===== src/rtl/uart_tx_arbiter.sv =====
// uart_tx_arbiter
//
// Shares one UART transmitter between four byte sources. This block grants
// one requester at a time in round-robin order and registers that
// requester's byte onto tx_data. It then pulses tx_start and ack together for
// one cycle and follows the transmitter's tx_busy flag through the frame. An
// owner that keeps its request up may send up to MAX_BURST bytes
// back-to-back before the grant rotates. If tx_busy never rises after a
// start, the frame is abandoned after BUSY_TIMEOUT cycles and err pulses.
//
// Handshake: req[i] is a level held while requester i has a byte on
// req_data[8i+7:8i]. ack[i] pulses for one cycle when that byte has been
// taken. From the next cycle on, the requester shows its next byte or drops
// req[i]. The byte is sampled only on the cycle that leads into SEND.
//
// Ports
//   clk        system clock, rising edge
//   rst        asynchronous, active-high reset
//   en         allows new grants from IDLE; has no effect on a grant in progress
//   req[3:0]   per-requester request level
//   req_data   four packed bytes, requester i on [8i+7:8i]
//   ack[3:0]   one-cycle "byte taken" pulse to the owner
//   grant[3:0] one-hot owner of the transmitter, zero when idle
//   tx_data    byte to the transmitter, stable from tx_start to end of frame
//   tx_start   one-cycle start strobe to the transmitter
//   tx_busy    transmitter frame in progress
//   err        one-cycle pulse when tx_busy fails to rise in time
//   state_dbg  current FSM state (IDLE=0, SEND=1, WAIT_BUSY=2, WAIT_DONE=3)

module uart_tx_arbiter #(
    parameter int unsigned MAX_BURST    = 4,
    parameter int unsigned BUSY_TIMEOUT = 16
) (
    input  logic        clk,
    input  logic        rst,
    input  logic        en,
    input  logic [3:0]  req,
    input  logic [31:0] req_data,
    output logic [3:0]  ack,
    output logic [3:0]  grant,
    output logic [7:0]  tx_data,
    output logic        tx_start,
    input  logic        tx_busy,
    output logic        err,
    output logic [1:0]  state_dbg
);

    typedef enum logic [1:0] {
        IDLE      = 2'd0,
        SEND      = 2'd1,
        WAIT_BUSY = 2'd2,
        WAIT_DONE = 2'd3
    } state_t;

    localparam logic [3:0] BURST_LAST = 4'(MAX_BURST - 1);
    localparam logic [7:0] TIMEOUT_V  = 8'(BUSY_TIMEOUT);

    // Registered state
    state_t      state;
    logic [1:0]  cur;
    logic [1:0]  last;
    logic [3:0]  burst_cnt;
    logic [7:0]  to_cnt;

    // Next-state values
    state_t      state_n;
    logic [1:0]  cur_n;
    logic [1:0]  last_n;
    logic [3:0]  burst_cnt_n;
    logic [7:0]  to_cnt_n;
    logic [3:0]  grant_n;
    logic [3:0]  ack_n;
    logic [7:0]  tx_data_n;
    logic        tx_start_n;
    logic        err_n;

    // Round-robin pick
    logic [1:0]  sel;
    logic [1:0]  cand;
    logic        found;
    logic [7:0]  to_inc;

    assign state_dbg = state;
    assign to_inc    = to_cnt + 8'd1;

    // Search last+1, last+2, last+3, last (mod 4). The fourth candidate
    // wraps back to the previous owner, so it can win only if nobody else is
    // asking.
    always_comb begin
        sel   = last;
        cand  = 2'd0;
        found = 1'b0;
        for (int k = 1; k <= 4; k++) begin
            cand = last + 2'(k);
            if (!found && req[cand]) begin
                sel   = cand;
                found = 1'b1;
            end
        end
    end

    // Next-state and registered-output logic. tx_start, ack and err are
    // pulses: they default low and are raised only on the transition that
    // produces them, so each one lasts exactly one cycle.
    always_comb begin
        state_n     = state;
        cur_n       = cur;
        last_n      = last;
        burst_cnt_n = burst_cnt;
        to_cnt_n    = to_cnt;
        grant_n     = grant;
        tx_data_n   = tx_data;
        ack_n       = 4'b0000;
        tx_start_n  = 1'b0;
        err_n       = 1'b0;

        unique case (state)
            IDLE: begin
                if (en && found) begin
                    grant_n     = 4'b0001 << sel;
                    cur_n       = sel;
                    tx_data_n   = req_data[{sel, 3'b000} +: 8];
                    burst_cnt_n = 4'd0;
                    tx_start_n  = 1'b1;
                    ack_n       = 4'b0001 << sel;
                    state_n     = SEND;
                end
            end

            SEND: begin
                // tx_start/ack are high during this cycle.
                to_cnt_n = 8'd0;
                state_n  = WAIT_BUSY;
            end

            WAIT_BUSY: begin
                if (tx_busy) begin
                    state_n = WAIT_DONE;
                end else if (to_inc == TIMEOUT_V) begin
                    // Transmitter never acknowledged the start: abandon the
                    // grant and let the next requester in line have a turn.
                    err_n    = 1'b1;
                    last_n   = cur;
                    grant_n  = 4'b0000;
                    to_cnt_n = 8'd0;
                    state_n  = IDLE;
                end else begin
                    to_cnt_n = to_inc;
                end
            end

            WAIT_DONE: begin
                if (!tx_busy) begin
                    // en does not affect a burst continuation, only new grants.
                    if (req[cur] && (burst_cnt < BURST_LAST)) begin
                        tx_data_n   = req_data[{cur, 3'b000} +: 8];
                        burst_cnt_n = burst_cnt + 4'd1;
                        tx_start_n  = 1'b1;
                        ack_n       = 4'b0001 << cur;
                        state_n     = SEND;
                    end else begin
                        last_n  = cur;
                        grant_n = 4'b0000;
                        state_n = IDLE;
                    end
                end
            end

            default: begin
                state_n = IDLE;
            end
        endcase
    end

    always_ff @(posedge clk or posedge rst) begin
        if (rst) begin
            state     <= IDLE;
            cur       <= 2'd0;
            last      <= 2'd3;   // requester 0 is searched first after reset
            burst_cnt <= 4'd0;
            to_cnt    <= 8'd0;
            grant     <= 4'b0000;
            ack       <= 4'b0000;
            tx_data   <= 8'h00;
            tx_start  <= 1'b0;
            err       <= 1'b0;
        end else begin
            state     <= state_n;
            cur       <= cur_n;
            last      <= last_n;
            burst_cnt <= burst_cnt_n;
            to_cnt    <= to_cnt_n;
            grant     <= grant_n;
            ack       <= ack_n;
            tx_data   <= tx_data_n;
            tx_start  <= tx_start_n;
            err       <= err_n;
        end
    end

    // Structural properties of the outputs.
    a_start_single : assert property (@(posedge clk) disable iff (rst)
        tx_start |=> !tx_start);
    a_grant_onehot : assert property (@(posedge clk) disable iff (rst)
        $onehot0(grant));
    a_err_clears   : assert property (@(posedge clk) disable iff (rst)
        err |-> (grant == 4'b0000));
    a_ack_is_start : assert property (@(posedge clk) disable iff (rst)
        (ack != 4'b0000) |-> (tx_start && (ack == grant)));

endmodule


===== config.mk =====
export PLATFORM = asap7
export DESIGN_NAME = uart_tx_arbiter
export DESIGN_NICKNAME = d
export VERILOG_FILES = /design/src/rtl/uart_tx_arbiter.sv
export SDC_FILE = /design/constraint.sdc
export NUM_CORES = 1
export LEC_CHECK = 0
export BUFFER_PORTS_ARGS = -buffer_cell BUFx3_ASAP7_75t_R
export CAP_MARGIN = 40
export CORE_UTILIZATION = 36
export CORNER = BC
export CTS_CLUSTER_DIAMETER = 25
export DETAILED_ROUTE_END_ITERATION = 16
export PLACE_DENSITY = 0.69
export SETUP_SLACK_MARGIN = 40.0
export SLEW_MARGIN = 20
export SYNTH_ARGS = -nofsm -noshare
export SYNTH_HDL_FRONTEND = slang
export SYNTH_SLANG_ARGS = --single-unit

===== constraint.sdc =====
# times in ps, capacitances in fF
create_clock -name clk -period 430 [get_ports clk]
set_input_delay 129 -clock clk [delete_from_list [all_inputs] [get_ports clk]]
set_output_delay 129 -clock clk [all_outputs]
set_load 0.5 [all_outputs]

After elaboration in Yosys (flattened, before gate mapping) --
Cells that the tools add are included.
Storage, ports and cells: bits in registers 36, logic and storage cells 112, input port bits 40
Cells by class: shifts and indexed selects 4, reduce and logical (&&, ||, !) cells 19, equality and inequality tests 11, muxes and demuxes 57, add/sub/neg operators 5, magnitude comparators 6
Operators by type and width (number):
- 32-bit by 6-bit indexed part select with 8-bit output | 2
- 4-bit 2-to-1 mux | 11
- 8-bit 2-to-1 mux | 5
- 8-bit case mux with 2 select lines | 2
- 2-bit 2-to-1 mux | 12
- 1-bit 2-to-1 mux | 16
- 4-bit case mux with 2 select lines | 2
- 2-bit by 3-bit less-than comparator with 1-bit output, second input constant | 5
- 2-bit inequality test, second input constant | 6
- 4-bit case mux with 3 select lines | 1
- 1-bit binary-select mux with 2-bit select | 5
- 8-bit by 1-bit adder with 8-bit output, second input constant | 1
- 8-bit by 5-bit equality test with 1-bit output, second input constant | 1
- 2-bit case mux with 4 select lines | 1
- 1-bit by 2-bit left shift with 4-bit output, first input constant | 2
- 6-bit AND reduction | 1
- 2-bit nonzero test | 3
- 1-bit logical AND | 5
- 5-bit AND reduction | 1
- 2-bit adder, second input constant | 2
- 4-bit by 1-bit adder with 4-bit output, second input constant | 1
- 2-bit equality test, second input constant | 2
- 4-bit by 2-bit less-than comparator with 1-bit output, second input constant | 1
- 2-bit case mux with 2 select lines | 1
- other kinds (10) | 13

Depth between registers and ports, before layout --
Gate-level depths: netlist of the first run.
depth in word-level cells 16, depth in mapped cells 8, mapped depth without buffers 7

Worst setup path before layout of the first run --
Ideal clock, no wire load.
path type input port to flip-flop, start point input req[0], end point register tx_data[3], setup time 14.8 ps, cell stages on the path 7, slack 135.3 ps, required time 415.2 ps, data arrival time 279.9 ps, buffers on the path 1, path through BUFx4f INVx2 AOI211x1 OAI21x1 AOI211x1 AOI21x1 AO221x2
Between the ends: longest elaborated chain between the ends 15, elaborated cells between the ends (all ways) 32, those cells by class eq/ne: 2; shift: 1; mux: 20; reduce/logical: 9
Ends and longest elaborated chain:
- from (decl) | line 37 | input logic [3:0] req,
- 1-bit binary-select mux with 2-bit select | line 95 | if (!found && req[cand]) begin
- 1-bit 2-to-1 mux (not written as such) | line 95
- 1-bit 2-to-1 mux | line 95
- 1-bit zero test | line 95
- 1-bit logical AND | line 95
- 1-bit 2-to-1 mux | line 95
- 1-bit zero test | line 95
- 1-bit logical AND | line 95
- 1-bit 2-to-1 mux | line 95
- 1-bit zero test | line 95
- 1-bit logical AND | line 95
- 2-bit 2-to-1 mux / 1-bit 2-to-1 mux (equally long branches) | line 95
- 32-bit by 6-bit indexed part select with 8-bit output / 1-bit logical AND (equally long branches) | line 122, 119
- 8-bit 2-to-1 mux / 2-bit inequality test (equally long branches)
- 8-bit case mux with 2 select lines / 4-bit AND reduction (equally long branches)
- to (signal assigned) | line 195 | tx_data <= tx_data_n;
- to (decl) | line 41 | output logic [7:0] tx_data,
Parallel ways exist; a longest one is shown, timed or not. The select of a mux whose other input is x is not followed. A chain may end at the register's enable or synchronous reset.

Worst setup path after layout of the first run --
start point register state[0] (netlist: state_dbg[0]), end point output state_dbg[0]
RTL lines:
- from (decl) | line 59 | state_t state;
- from (signal assigned) | line 188 | state <= state_n;
- to (decl) | line 45 | output logic [1:0] state_dbg
No word-level cell between the ends.

==> results of run 1 <==
state kept, by name, indices dropped and copies added, names as in the netlist:
name       flops
grant          4
err            1
cur            2
burst_cnt      4
tx_data        8
last           2
to_cnt         8
tx_start       1
state_dbg      2
ack            4
power groups by stage:
stage	Clock, uW	Combinational, uW	Sequential, uW
after floorplan	0	376	192
after CTS	79.7	415	221
after detailed placement	0	414	225
after global routing	83.1	434	225
after global placement	0	409	224
final	78.4	413	221
logic make-up (layout without fill, tap and decap cells):
kind of cell / count (synthesis) / in the layout / synth area share
flip-flops: 36 / 36 / 0.3735
buffers and inverters: 55 / 107 / 0.08739
AO/OA/AOI/OAI: 103 / 103 / 0.3260
other: 1 / 36 / 0.001197
AND/OR/NAND/NOR: 84 / 84 / 0.2119
worst max-delay path by stage:
stage | cells after the start | to | startpoint
detailed placement | 7 | tx_data[3] | req[0]
finish | 2 | state_dbg[0] | state_dbg[0]
global route | 7 | tx_data[2] | cur[1]
CTS | 2 | state_dbg[0] | state_dbg[0]
floorplan | 7 | tx_data[3] | req[0]
global placement | 7 | tx_data[3] | req[0]
worst max-delay path: stages, from the launching register on:
cell and delay, ps:
DFFASRHQNx1 63, INVx1 28, BUFx3 18
area by class of cell:
| cell class | count | area, um2 |
|---|---|---|
| multi-input combinational | 187 | 19.65 |
| clock inverter | 1 | 0.07290 |
| sequential | 36 | 13.65 |
| inverter | 39 | 1.750 |
| timing repair buffer | 60 | 5.249 |
| tie | 36 | 1.575 |
| fill | 538 | 55.56 |
| tap | 74 | 2.158 |
| clock buffer | 7 | 0.6707 |
per-stage QoR:
stage / setup slack, ps / area, um2
final: 151.7 / 44.78
after global routing: 144.1 / 44.78
after CTS: 151.6 / 44.78
after detailed placement: 119.8 / 44.03
after global placement: 124.2 / 44.03
after floorplan: 135.3 / 38.07
cell usage after synthesis, types with 7 or more instances:
| library cell | instances | area [um2] |
|---|---|---|
| INVx1 | 37 | 1.618 |
| DFFASRHQNx1 | 36 | 13.65 |
| AO21x1 | 28 | 2.449 |
| AND2x2 | 21 | 1.837 |
| OA211x2 | 15 | 1.750 |
| NAND2x1 | 14 | 1.225 |
| AO221x1 | 12 | 1.750 |
| OA21x2 | 12 | 1.225 |
| NOR2x1 | 11 | 0.9623 |
| BUFx2 | 9 | 0.6561 |
| OR3x1 | 9 | 0.7873 |
| AND3x1 | 8 | 0.6998 |
| AOI21x1 | 8 | 0.9331 |
| OR2x2 | 8 | 0.6998 |
| AO32x1 | 7 | 0.8165 |
| OAI21x1 | 7 | 0.8165 |
layer usage:
metal,routed length [um],up-vias,share of wire
M4,75,40,0.091
M7,0,-,0
M2,306,1549,0.37
M5,41,0,0.050
M3,401,188,0.49
M6,0,0,0
M1,-,1126,-
==> metrics.md, run 1 <==
| Metric | Value |
|---|---|
| Residual DRC | 0 |
| FF+latch count, synth | 36 |
| Mapped Cells | roughly 280 |
| Crit Path Category | register to primary output |
| Synth-to-Final Area Change | 22.55% |
| Detailed Route WL | 825 um |
| Die Y | 12.07 um |
| Crit start category | register |
| Sw Share | 0.4042 |
| Overall Global Routing Usage | 0.07014 |
| Crit Path Max Fanout | 7 |
| Top Ports | 60 |
| Critical path required time | between 300 and 400 ps |
| Total CTS buffers | 5 |
| Final min period | 278.3 ps |
| Leakage power | 0.02224 uW |
| Hold EP | grant[3] |
| Post-synthesis cell type count | 32 |
| Clk buf depth | 2 |
| Pwr dens | roughly 16000 nW/um2 |
| GRT Max-Usage Layer | M2 |
| Clock root buffer | BUFx2 |
| Hold Vio Cnt, Final | 0 |
| R2r setup slk | 154 ps |
| Share of cells above drive strength 1 | 0.3743 |
| Worst EP arrival | 149 ps |
| Commonest non-fill, non-tap cell in the layout | BUFx3 |
| GPL Wtd Cong | 0.5756 |
| Clk pwr share | 0.110 |
| Final Max Tran Viols | 0 |
| Flop pwr share | 0.310 |
| Final hold slack | just under 40 ps |
| Post-CTS resize count | 0 |
| Critical hold path startpoint | grant[3] |
| Final ANT Viol Nets | 0 |
| Placed cell count | 432 |
| # rows | 37 |
| Final HPWL DP | 648.9 um |
| Routed via count | 2903 |
| Synthesized area | between 30 and 40 um2 |
| Clk sink count | 36 |
| Fmax | 3593 MHz |
| Gate power share | 0.580 |
| Measured slew at the worst slew-check pin | 161.1 ps |
| RSZ-0062 raised after global routing | no |
| Die width | 12.07 um |
| Layout Nets | just over 400 |
| Diodes inserted | 0 |
| CTS tree | built |
| Utilization after layout | 0.4462 |
| Drt via density | 6.598 |
| P_int | 424.6 uW |
| MaxCap Viol Count | 0 |
| Vias in the first global route | 2802 |
| Worst R2R Path Depth | 7 |
| Worst-skew pair later-pin latency | 39 ps |
| Clock skew | 3.991 ps |
| Post-synth top flop | DFFASRHQNx1 |
| Syn. warnings | 1 |
| Core area | 100.3 um2 |
| DR WL/cell | 1.875 um |
| M2 Usage GRT | 0.1537 |
| Postcts setup bufs | 0 |
| Post-Route Setup TNS | 0 ps |
| Worst setup EP type | primary output |
| Initial Util | 0.3641 |
| Hold_buf cts | 0 |
| Crit Reg-Reg Startpoint | cur[1] |
| Clock transition at path regs | 26 ps |
| Min-Delay Path Depth | 1 |
| Largest net degree at the start of global routing | 26 |
| Fin crit share | 0.6472 |
| M4 Use GR | 0.01783 |
| Reg-to-reg endpoint | tx_data[6] |
| Fin cells | 440 |
| Power Total | 712.7 uW |
| Sw power | about 290 uW |
| Slew headroom | 0.4967 |
| Drt first pass iters | 4 |
| Post-synthesis sequential area ratio | 0.3735 |
| Most frequent cells in the layout | BUFx3, INVx1, DFFASRHQNx1, TIEHIx1, AO21x1 |
| M3 Track Usage GR | 0.1445 |
| Grt ovf | 0 |
| Die ar. | around 150 um2 |
| Number of H-tree levels | 2 |
| First-pass GRT wire length | 1347 um |
| Status | finished, final reports clean |
| HP Class | register to register |
| Synth async-reset ratio | 1.000 |
| Syn Area/Cell | 0.1310 um2 |
| First DRT Iteration DRCs | 94 |
| Max VDD drop | ~3.6 mV |
| Buffers added on ports | 59 |
| Final setup fails | 0 |
(Power assumes the default switching activity.)
==> run 2, diff against run 1 <==
--- a/config.mk
+++ b/config.mk
@@ -11,7 +11,7 @@
 export CORNER = BC
 export CTS_CLUSTER_DIAMETER = 25
 export DETAILED_ROUTE_END_ITERATION = 16
-export PLACE_DENSITY = 0.69
+export PLACE_DENSITY = 0.71
 export SETUP_SLACK_MARGIN = 40.0
 export SLEW_MARGIN = 20
 export SYNTH_ARGS = -nofsm -noshare
==> constraint.sdc (replaced) <==
# times in ps, capacitances in fF
create_clock -name clk -period 250 [get_ports clk]
set_input_delay 75 -clock clk [delete_from_list [all_inputs] [get_ports clk]]
set_output_delay 75 -clock clk [all_outputs]
set_load 0.5 [all_outputs]
==> run 2 against run 1 <==
Against the previous run: non-clock buffer count up 23; cell area up 5.3%; critical path depth up 4; combinational power up 110%; total power up 87%; largest power group unchanged; worst hold slack better by 0.80 ps; global-route usage up 0.35 points; wire length up 5.6%; worst setup slack worse by 110 ps; clock power up 71%; clock skew down 0.27 ps; sequential cell count unchanged.
==> metrics.md, run 2 (synthesis results as in run 1) <==
| Metric | Value |
|---|---|
| Top Ports | 60 (unchanged) |
| Clk buf depth | 2 (unchanged) |
| Grt ovf | 0 (unchanged) |
| DP Area | 45.33 um2 (+2.9%) |
| Fin cells | 462 (+5.0%) |
| Gate power share | 0.647 (+0.067) |
| Final ANT Viol Nets | 0 (unchanged) |
| Clock transition at path regs | 25 ps (about the same) |
| Fmax | 4789 MHz |
| Crit start category | register |
| Overall Global Routing Usage | 0.07366 (+0.003523) |
| Clock skew | 3.717 ps (-0.2741 ps) |
| Clock root buffer | BUFx2 |
| Largest net degree at the start of global routing | 15 (-42%) |
| Die width | 12.07 um (unchanged) |
| Final hold slack | 39.50 ps (+0.7987 ps) |
| Status | finished, final reports clean |
| Core area | 100.3 um2 (unchanged) |
| Clk sink count | 36 (unchanged) |
| Post-Route Setup TNS | 0 ps (unchanged) |
| Reg area | 13.65 um2 (unchanged) |
| DR WL/cell | 1.885 um (+0.55%) |
| Synth-to-Final Area Change | 29.09% |
| Measured slew at the worst slew-check pin | 86.47 ps (-74.58 ps) |
| Routed via count | 3042 (+4.8%) |
| # fillers | 544 (+1.1%) |
| Crit Path Category | register to register |
| Leakage power | 0.02444 uW (+9.9%) |
| Pwr dens | 28240 nW/um2 (+77%) |
| Worst Setup Slack, final | 41.20 ps (-110.5 ps) |
| Share of cells above drive strength 1 | 0.4124 (+0.03805) |
| Drt first pass iters | 4 (unchanged) |
| Clk pwr share | 0.100 (-0.010) |
| GPL Wtd Cong | 0.5367 (-6.8%) |
| Layout Nets | 428 (+5.7%) |
| # rows | 37 (unchanged) |
| First-pass GRT wire length | 1402 um (+4.1%) |
| Sw power | 519.3 uW (+80%) |
| Initial Util | 0.3641 (unchanged) |
| Hold Vio Cnt, Final | 0 (unchanged) |
| Worst-skew pair later-pin latency | 38 ps (about the same) |
| P_int | 812.7 uW (+91%) |
| First DRT Iteration DRCs | 80 (-15%) |
| Final min period | 208.8 ps |
| Placed cell count | 445 (+3.0%) |
| Die Y | 12.07 um (unchanged) |
| Number of H-tree levels | 2 (unchanged) |
| Diodes inserted | 0 (unchanged) |
| Largest regs | to_cnt: 8 flops, tx_data: 8 flops |
| Final HPWL DP | 689.4 um (+6.2%) |
| Worst setup EP type | register |
| CTS tree | built |
| Crit Path Max Fanout | 8 (+1) |
| Buffers added on ports | 59 (unchanged) |
| Die ar. | 145.8 um2 (unchanged) |
| Max VDD drop | 7.288 mV (+100%) |
| Hold_buf cts | 0 (unchanged) |
| Commonest non-fill, non-tap cell in the layout | BUFx3 |
| HP Class | register to register |
| Final Max Tran Viols | 0 (unchanged) |
| Pre-CTS setup slack | 11.71 ps (-108.1 ps) |
| RSZ-0062 raised after global routing | yes |
| Sw Share | 0.3899 (-0.01433) |
| Post-route cell area | 47.17 um2 (+5.3%) |
| Worst EP arrival | 244 ps (+95 ps) |
| Multi-input gate area | 19.74 um2 (+0.45%) |
| MaxCap Viol Count | 0 (unchanged) |
| Residual DRC | 0 (unchanged) |
| Fin crit share | 0.8352 |
| Final setup fails | 0 (unchanged) |
| Critical path required time | 285 ps (-16 ps) |
| Flop pwr share | 0.253 (-0.057) |
| Vias in the first global route | 2852 (+1.8%) |
| Drt via density | 6.584 (-0.20%) |
| Detailed Route WL | 871 um (+5.6%) |
| Most frequent cells in the layout | BUFx3, INVx1, DFFASRHQNx1, TIEHIx1, AO21x1 |
| Slew headroom | 0.7298 (+0.2331) |
| Total CTS buffers | 5 (unchanged) |
==> run 2: final cells by class <==
type                       count  area share
tap                           74     0.04575
timing repair buffer          83      0.1601
multi-input combinational    187      0.4185
sequential                    36      0.2893
inverter                      39     0.03771
tie                           36     0.03338
clock buffer                   7     0.01515
==> run 2: worst max-delay path, cell delays in order, from the launching register on <==
cell,delay [ps]
DFFASRHQNx1,56
NOR2x1,27
NAND2x1,18
OR3x1,19
NOR2x1,22
OA211x2,36
AO221x2,25
==> run 2: through the flow <==
stage,total power (uW),util
4_1_cts,1297,0.4635
6_report,1332,0.4701
3_3_place_gp,1136,0.4518
2_1_floorplan,983.0,-
3_5_place_dp,1145,0.4518
5_1_grt,1380,0.4701
==> run 2: worst paths after layout <==
check                           depth (start not counted)    endpoint  slack, ps          from
worst max-delay path                                    6  tx_data[7]         41  state_dbg[0]
worst min-delay path                                    1    grant[1]         39      grant[1]
worst max register to register                          6  tx_data[7]         41  state_dbg[0]
worst min register to register                          1    grant[1]         39      grant[1]
max in group asynchronous                               3     last[1]        133           rst
min in group asynchronous                               2   to_cnt[7]         51           rst
==> run 2: metal layers <==
metal | wire, um | global-route usage | vias to the layer above
M1 | - | - | 1171
M2 | 330 | 0.1722 | 1652
M3 | 434 | 0.1501 | 185
M4 | 79 | 0.01810 | 34
M5 | 26 | 0.01901 | 0
M6 | 0 | 0 | 0
M7 | 0 | 0 | -
==> run 2: repair_timing <==
item                                   4_1_cts  5_1_grt
setup buffers                                4        6
setup endpoints to repair                   13       14
resized for setup                            0        1
endpoints found under the hold margin        0        0
pin swaps                                    0        1
==> run 2: power groups by stage <==
stage,clock network (uW),logic [uW],registers (uW)
2_1_floorplan,0,653,330
3_3_place_gp,0,775,361
3_5_place_dp,0,783,362
4_1_cts,134,820,343
5_1_grt,141,897,342
6_report,134,861,337
